--- config.mk ---
export PLATFORM = ihp-sg13g2
export DESIGN_NAME = dr_arbiter
export DESIGN_NICKNAME = d
export VERILOG_FILES = /design/src/rtl/dr_arb_pkg.sv /design/src/rtl/dr_arb_pick.sv /design/src/rtl/dr_arbiter.sv
export SDC_FILE = /design/constraint.sdc
export NUM_CORES = 1
export LEC_CHECK = 0
export BUFFER_PORTS_ARGS = -buffer_cell sg13g2_buf_2
export CORE_MARGIN = 18
export CORE_UTILIZATION = 43
export CTS_BUF_LIST = sg13g2_buf_4 sg13g2_buf_8 sg13g2_buf_16
export DETAILED_ROUTE_END_ITERATION = 8
export PLACE_DENSITY_LB_ADDON = 0.12
export SLEW_MARGIN = 0
export SYNTH_ARGS = -nofsm -noshare
export SYNTH_HDL_FRONTEND = slang
export SYNTH_SLANG_ARGS = --single-unit
--- constraint.sdc ---
create_clock -name CLK -period 0.85 [get_ports CLK]
set_clock_uncertainty 0.05 [all_clocks]
set_input_delay 0.17 -clock CLK [delete_from_list [all_inputs] [get_ports CLK]]
set_output_delay 0.17 -clock CLK [all_outputs]
set_load 0.02 [all_outputs]
--- src/rtl/dr_arb_pkg.sv ---
// dr_arb_pkg -- shared types and constants for the two-port data-register
// arbiter.
//   cmd_t   : requester command encoding (NOP / LOAD / INCREMENT / CLEAR)
//   state_t : arbiter FSM states (IDLE / SERVE / WAIT)
//   DR_W    : width of the shared data register and of the load data
package dr_arb_pkg;

  localparam int DR_W = 16;

  typedef enum logic [1:0] {
    CMD_NOP  = 2'b00,
    CMD_LOAD = 2'b01,
    CMD_INC  = 2'b10,
    CMD_CLR  = 2'b11
  } cmd_t;

  typedef enum logic [1:0] {
    ST_IDLE  = 2'b00,
    ST_SERVE = 2'b01,
    ST_WAIT  = 2'b10
  } state_t;

endpackage

--- src/rtl/dr_arb_pick.sv ---
// dr_arb_pick -- combinational winner selection for the two requesters.
// Optional feature macro: DR_ARB_RR_EN
//   defined   : round-robin; on a tie the requester named by ptr wins
//   undefined : fixed priority; req0 always beats req1, ptr is ignored
// Ports:
//   req0, req1 : request bits
//   ptr        : round-robin pointer (index of the favoured requester)
//   valid      : at least one request present
//   idx        : winning requester index (0 when valid is low)
module dr_arb_pick (
  input  logic req0,
  input  logic req1,
  input  logic ptr,
  output logic valid,
  output logic idx
);

  assign valid = req0 | req1;

`ifdef DR_ARB_RR_EN
  // Tie goes to the pointer; otherwise the lone requester wins.
  assign idx = (req0 & req1) ? ptr : req1;
`else
  // Fixed priority: requester 1 wins only when requester 0 is idle.
  assign idx = req1 & ~req0;

  // The pointer has no role here; it is absorbed so the port stays uniform.
  logic unused_ptr;
  assign unused_ptr = ptr;
`endif

endmodule

--- src/rtl/dr_arbiter.sv ---
// dr_arbiter -- arbitrates two requesters for a shared 16-bit data register.
// A request seen in IDLE is granted for one SERVE cycle (one command strobe),
// then held in WAIT until the winner drops its request. All outputs are
// registered. Arbitration policy is chosen in dr_arb_pick (macro DR_ARB_RR_EN).
// Ports:
//   CLK, CLR_N            : clock, asynchronous active-low reset
//   REQ0/REQ1             : requests, held until the matching GNT is seen
//   CMD0/CMD1             : commands (NOP, LOAD, INCREMENT, CLEAR)
//   DATA0/DATA1           : load values
//   GNT0/GNT1             : grants, held until the requester drops REQ
//   DR_LD, DR_INR, DR_CLR : one-cycle command strobes to the data register
//   DR_IN                 : load value to the data register
//   OWNER                 : index of the current or last granted requester
//   BUSY                  : high whenever the FSM is not IDLE
module dr_arbiter
  import dr_arb_pkg::*;
(
  input  logic            CLK,
  input  logic            CLR_N,
  input  logic            REQ0,
  input  logic            REQ1,
  input  logic [1:0]      CMD0,
  input  logic [1:0]      CMD1,
  input  logic [DR_W-1:0] DATA0,
  input  logic [DR_W-1:0] DATA1,
  output logic            GNT0,
  output logic            GNT1,
  output logic            DR_LD,
  output logic            DR_INR,
  output logic            DR_CLR,
  output logic [DR_W-1:0] DR_IN,
  output logic            OWNER,
  output logic            BUSY
);

  state_t          state, state_nxt;
  logic            ptr, ptr_nxt;
  logic            pick_valid, pick_idx;
  logic            gnt0_nxt, gnt1_nxt;
  logic            ld_nxt, inr_nxt, clr_nxt;
  logic [DR_W-1:0] dr_in_nxt;
  logic            owner_nxt, busy_nxt;
  cmd_t            sel_cmd;
  logic [DR_W-1:0] sel_data;
  logic            owner_req;

  dr_arb_pick u_pick (
    .req0  (REQ0),
    .req1  (REQ1),
    .ptr   (ptr),
    .valid (pick_valid),
    .idx   (pick_idx)
  );

  // Command and data of the candidate winner, used only on the grant edge.
  assign sel_cmd   = cmd_t'(pick_idx ? CMD1 : CMD0);
  assign sel_data  = pick_idx ? DATA1 : DATA0;
  assign owner_req = OWNER ? REQ1 : REQ0;

  always_comb begin
    state_nxt = state;
    ptr_nxt   = ptr;
    gnt0_nxt  = GNT0;
    gnt1_nxt  = GNT1;
    ld_nxt    = 1'b0;
    inr_nxt   = 1'b0;
    clr_nxt   = 1'b0;
    dr_in_nxt = DR_IN;
    owner_nxt = OWNER;
    case (state)
      ST_IDLE: begin
        if (pick_valid) begin
          state_nxt = ST_SERVE;
          owner_nxt = pick_idx;
          // After every grant the other requester is favoured next time.
          ptr_nxt   = ~pick_idx;
          gnt0_nxt  = ~pick_idx;
          gnt1_nxt  = pick_idx;
          dr_in_nxt = sel_data;
          case (sel_cmd)
            CMD_LOAD: ld_nxt  = 1'b1;
            CMD_INC:  inr_nxt = 1'b1;
            CMD_CLR:  clr_nxt = 1'b1;
            default:  ;
          endcase
        end
      end
      ST_SERVE: state_nxt = ST_WAIT;
      ST_WAIT: begin
        // Grant is released on the edge where the winner's request is low.
        if (!owner_req) begin
          state_nxt = ST_IDLE;
          gnt0_nxt  = 1'b0;
          gnt1_nxt  = 1'b0;
        end
      end
      default: begin
        state_nxt = ST_IDLE;
        gnt0_nxt  = 1'b0;
        gnt1_nxt  = 1'b0;
      end
    endcase
    busy_nxt = (state_nxt != ST_IDLE);
  end

  always_ff @(posedge CLK or negedge CLR_N) begin
    if (!CLR_N) begin
      state  <= ST_IDLE;
      ptr    <= 1'b0;
      GNT0   <= 1'b0;
      GNT1   <= 1'b0;
      DR_LD  <= 1'b0;
      DR_INR <= 1'b0;
      DR_CLR <= 1'b0;
      DR_IN  <= '0;
      OWNER  <= 1'b0;
      BUSY   <= 1'b0;
    end else begin
      state  <= state_nxt;
      ptr    <= ptr_nxt;
      GNT0   <= gnt0_nxt;
      GNT1   <= gnt1_nxt;
      DR_LD  <= ld_nxt;
      DR_INR <= inr_nxt;
      DR_CLR <= clr_nxt;
      DR_IN  <= dr_in_nxt;
      OWNER  <= owner_nxt;
      BUSY   <= busy_nxt;
    end
  end

endmodule

==> reports/metrics.csv <==
metric,value,unit
result of the run,finished clean,
clock root buffer,sg13g2_buf_4,
number of global-route vias before repair,1049,
register bit count reported by yosys,25,
worst-case setup margin in the final layout,0.0158,ns
ports placed on the boundary,63,
number of library cell types mapped by synthesis,19,
warnings from Yosys,1,
clock transition at the registers of the reported paths,0.05,ns
buffer and inverter count on the worst path,3,
crit path kind,reg2reg,
detailed-route vias per instance,5.32,
number of buffers added by the clock tree synthesis step,5,
relative contribution of the clock network to total power,0.099,
total gr overflow,0,
Most used DFF post-synth,sg13g2_dfrbpq_1,
clock sink total,25,
reg-to-reg setup timing slack,0.02,ns
share of the cycle needed by the critical path after routing,0.981,
max-slew violation total from the final report,0,
top achievable clock speed,1200,MHz
Metal4 Routed Length,47,um
setup slack after placement,-0.172,ns
residual DRC count,0,
switching power share of the total,0.259,
CP dominant cell by count,sg13g2_buf_8,
number of nets with antenna violations after detailed routing,0,
"Hold Vio Cnt, Final",0,
Max-slew headroom,0.942,
transition at the pin with the smallest max-transition slack,0.146,ns
sequential element share of the synthesized area,0.545,
die height,108,um
post-synthesis simple-gate area fraction,0.0993,
maximum vdd ir drop,0.0178,V
share of cells above drive strength 1,0.484,
Routed Metal2 length,2.94,mm
number of buffers between clock root and the deepest sink,2,
internal portion of total power,3.53,mW
overall die width,108,um
cell family with most CP delay,buffers and inverters,
Logic pwr share,0.370,
input/output buffers,62,
area of the mapped netlist,0.00225,mm^2
slowest cell on the critical path,sg13g2_dfrbpq_2,
H-tree Lvls,2,
DR WL/cell,26.6,um
share of the synthesized area in the top cell type,0.545,
post-synthesis cell count,98,
total setup violations reported at the end of the flow,0,
Required @ worst endpoint,0.87,ns
portion of netlist area occupied by mux cells,0.275,
all-layer global routing usage,0.0589,
Compound-Gate Fraction of Synth Area,0.0419,
DIE AREA,0.0117,mm^2
starting density of the core,0.459,
dominant combinational cell family by area after synthesis,multiplexers,
net load switching power,1.24,mW
total of max-cap violations,0,
global-route wire length before repair,7.57,mm
average cell area after synthesis,22.9,um^2
startpoint type of the worst setup path,register,
number of nets in the finished design,223,
via count,978,
length of routed Metal3 wiring,1.91,mm
number of violations reported at the end of detailed-routing iteration 0,75,
floorplan core area,0.00490,mm^2
Synth area leader,sg13g2_dfrbpq_1,
synthesized netlist net count,138,
largest cells by area after synthesis,"sg13g2_dfrbpq_1, sg13g2_mux2_1, sg13g2_nand3b_1",
static leakage,135,nW
pins over their fanout limit,0,
"Data arrival, critical path",0.85,ns
detailed-routing iteration count for the pre-antenna-repair pass,4,
total number of placement rows,18,
category of the worst setup path capture point,register,
clock tree from TritonCTS,done,
CP Max Fanout,8,
shortest period the worst path allows,0.834,ns
Antenna diodes,0,
maximum number of pins on one net before global-route repair,9,
setup repair after global routing missed its margin,true,
worst stage delay on the critical path,0.20,ns
worst skew pair latency,0.19,ns
synth-to-layout area growth,37.9,%
Tap Count,0,
xor and xnor area share after synthesis,0,
Power Dens Cells,1540,mW/mm^2
crit-path cells,nor2_2 > o21ai_1 > buf_2 > buf_8 > buf_8 > a21oi_2,
total wire length after detailed routing,4.90,mm
antenna violations before repair,0,
HPWL after DPL,4.12,mm
final cell utilization of the core,0.633,
sequential share of power,0.531,
RePlAce Congestion,0.536,
class of the worst hold path,in2reg,
worst-case hold slack,0.126,ns
## cell usage after synthesis, types with 2 or more instances
master / number
sg13g2_nand2b_1: 4
sg13g2_a21oi_1: 5
sg13g2_nand3_1: 4
sg13g2_nand3b_1: 4
sg13g2_o21ai_1: 3
sg13g2_nand2_1: 3
sg13g2_buf_8: 2
sg13g2_nor2b_1: 3
sg13g2_inv_1: 3
sg13g2_mux2_1: 33
sg13g2_a22oi_1: 2
sg13g2_dfrbpq_1: 25
## final cells by class
class / instances / area (um^2)
Clock inverter: 3 / 16.3
Clock buffer: 5 / 72.6
Timing Repair Buffer: 82 / 813
Fill cell: 251 / 1800
Sequential cell: 25 / 1230
Multi-Input combinational cell: 66 / 953
Inverter: 3 / 16.3
## timing repair
item	in CTS	in global routing
resized for setup	1	6
cloned	0	0
hold buffers	0	0
endpoints found under the hold margin	0	0
setup buffers	0	0
setup endpoints to repair	1	21
pin swaps	0	1
## path summary, 6_finish.rpt
kind / cells after the start / end / from
worst max-delay path: 6 / DR_CLR / state[1]
worst min-delay path: 3 / DR_INR / CMD1[1]
worst max register to register: 6 / DR_CLR / state[1]
worst min register to register: 1 / DR_IN[11] / DR_IN[11]
max in group asynchronous: 2 / DR_IN[2] / CLR_N
min in group asynchronous: 1 / state[0] / CLR_N
## worst min-delay path: cells and delay by family
family	cells	cell delay, ns
buf+inv	1	0.07
simple gates	1	0.05
compound gates	1	0.05
## cells in the final DEF (no fill, tap or decap)
master / instances
sg13g2_a21oi_2: 3
sg13g2_nand2b_1: 4
sg13g2_nand2_1: 3
sg13g2_buf_8: 5
sg13g2_dfrbpq_1: 22
sg13g2_nand4_1: 1
sg13g2_buf_2: 67
sg13g2_o21ai_1: 3
sg13g2_buf_4: 7
sg13g2_buf_1: 8
sg13g2_nor2_2: 1
sg13g2_dfrbpq_2: 3
sg13g2_a21oi_1: 2
sg13g2_nor2b_2: 1
sg13g2_nand3b_1: 4
sg13g2_nor2b_1: 3
sg13g2_and4_2: 1
sg13g2_a22oi_1: 2
sg13g2_inv_1: 6
sg13g2_nand3_1: 4
sg13g2_mux2_1: 33
sg13g2_mux2_2: 1
## flip-flops by register name (all words and copies together) (netlist names)
name	flops
BUSY	1
DR_CLR	1
DR_IN	16
DR_INR	1
DR_LD	1
GNT0	1
GNT1	1
OWNER	1
state	2
## cells by family after synthesis
family	Yosys count
flops	25
simple gates	22
compound gates	10
buf+inv	7
mux	34
## power by group through the flow
stage | combinational (mW) | clock [mW] | sequential [mW]
global route | 1.90 | 0.543 | 2.58
CTS | 1.74 | 0.496 | 2.54
floorplan | 0.770 | 0 | 2.81
finish | 1.76 | 0.474 | 2.53
detailed placement | 1.74 | 0 | 2.56
global placement | 1.70 | 0 | 2.54
## routing by layer
| metal | global-route usage | up-vias | part of all wire |
|---|---|---|---|
| Metal3 | 0.0835 | 10 | 0.39 |
| Metal2 | 0.163 | 420 | 0.60 |
| Metal1 | - | 548 | - |
| Metal5 | 0 | - | 0 |
| Metal4 | 0 | 0 | 0.0096 |
## per-stage QoR
stage                     setup TNS, ns  total power [mW]  std cells  instance area (um^2)
after floorplan                  -0.143              3.58         98                  2250
after global placement            -2.10              4.24        176                  2980
after detailed placement          -2.61              4.29        176                  2980
after CTS                             0              4.77        184                  3070
after global routing             -0.599              5.03        184                  3100
final                                 0              4.77        184                  3100
Note: power is estimated with default switching activity, not from simulation.
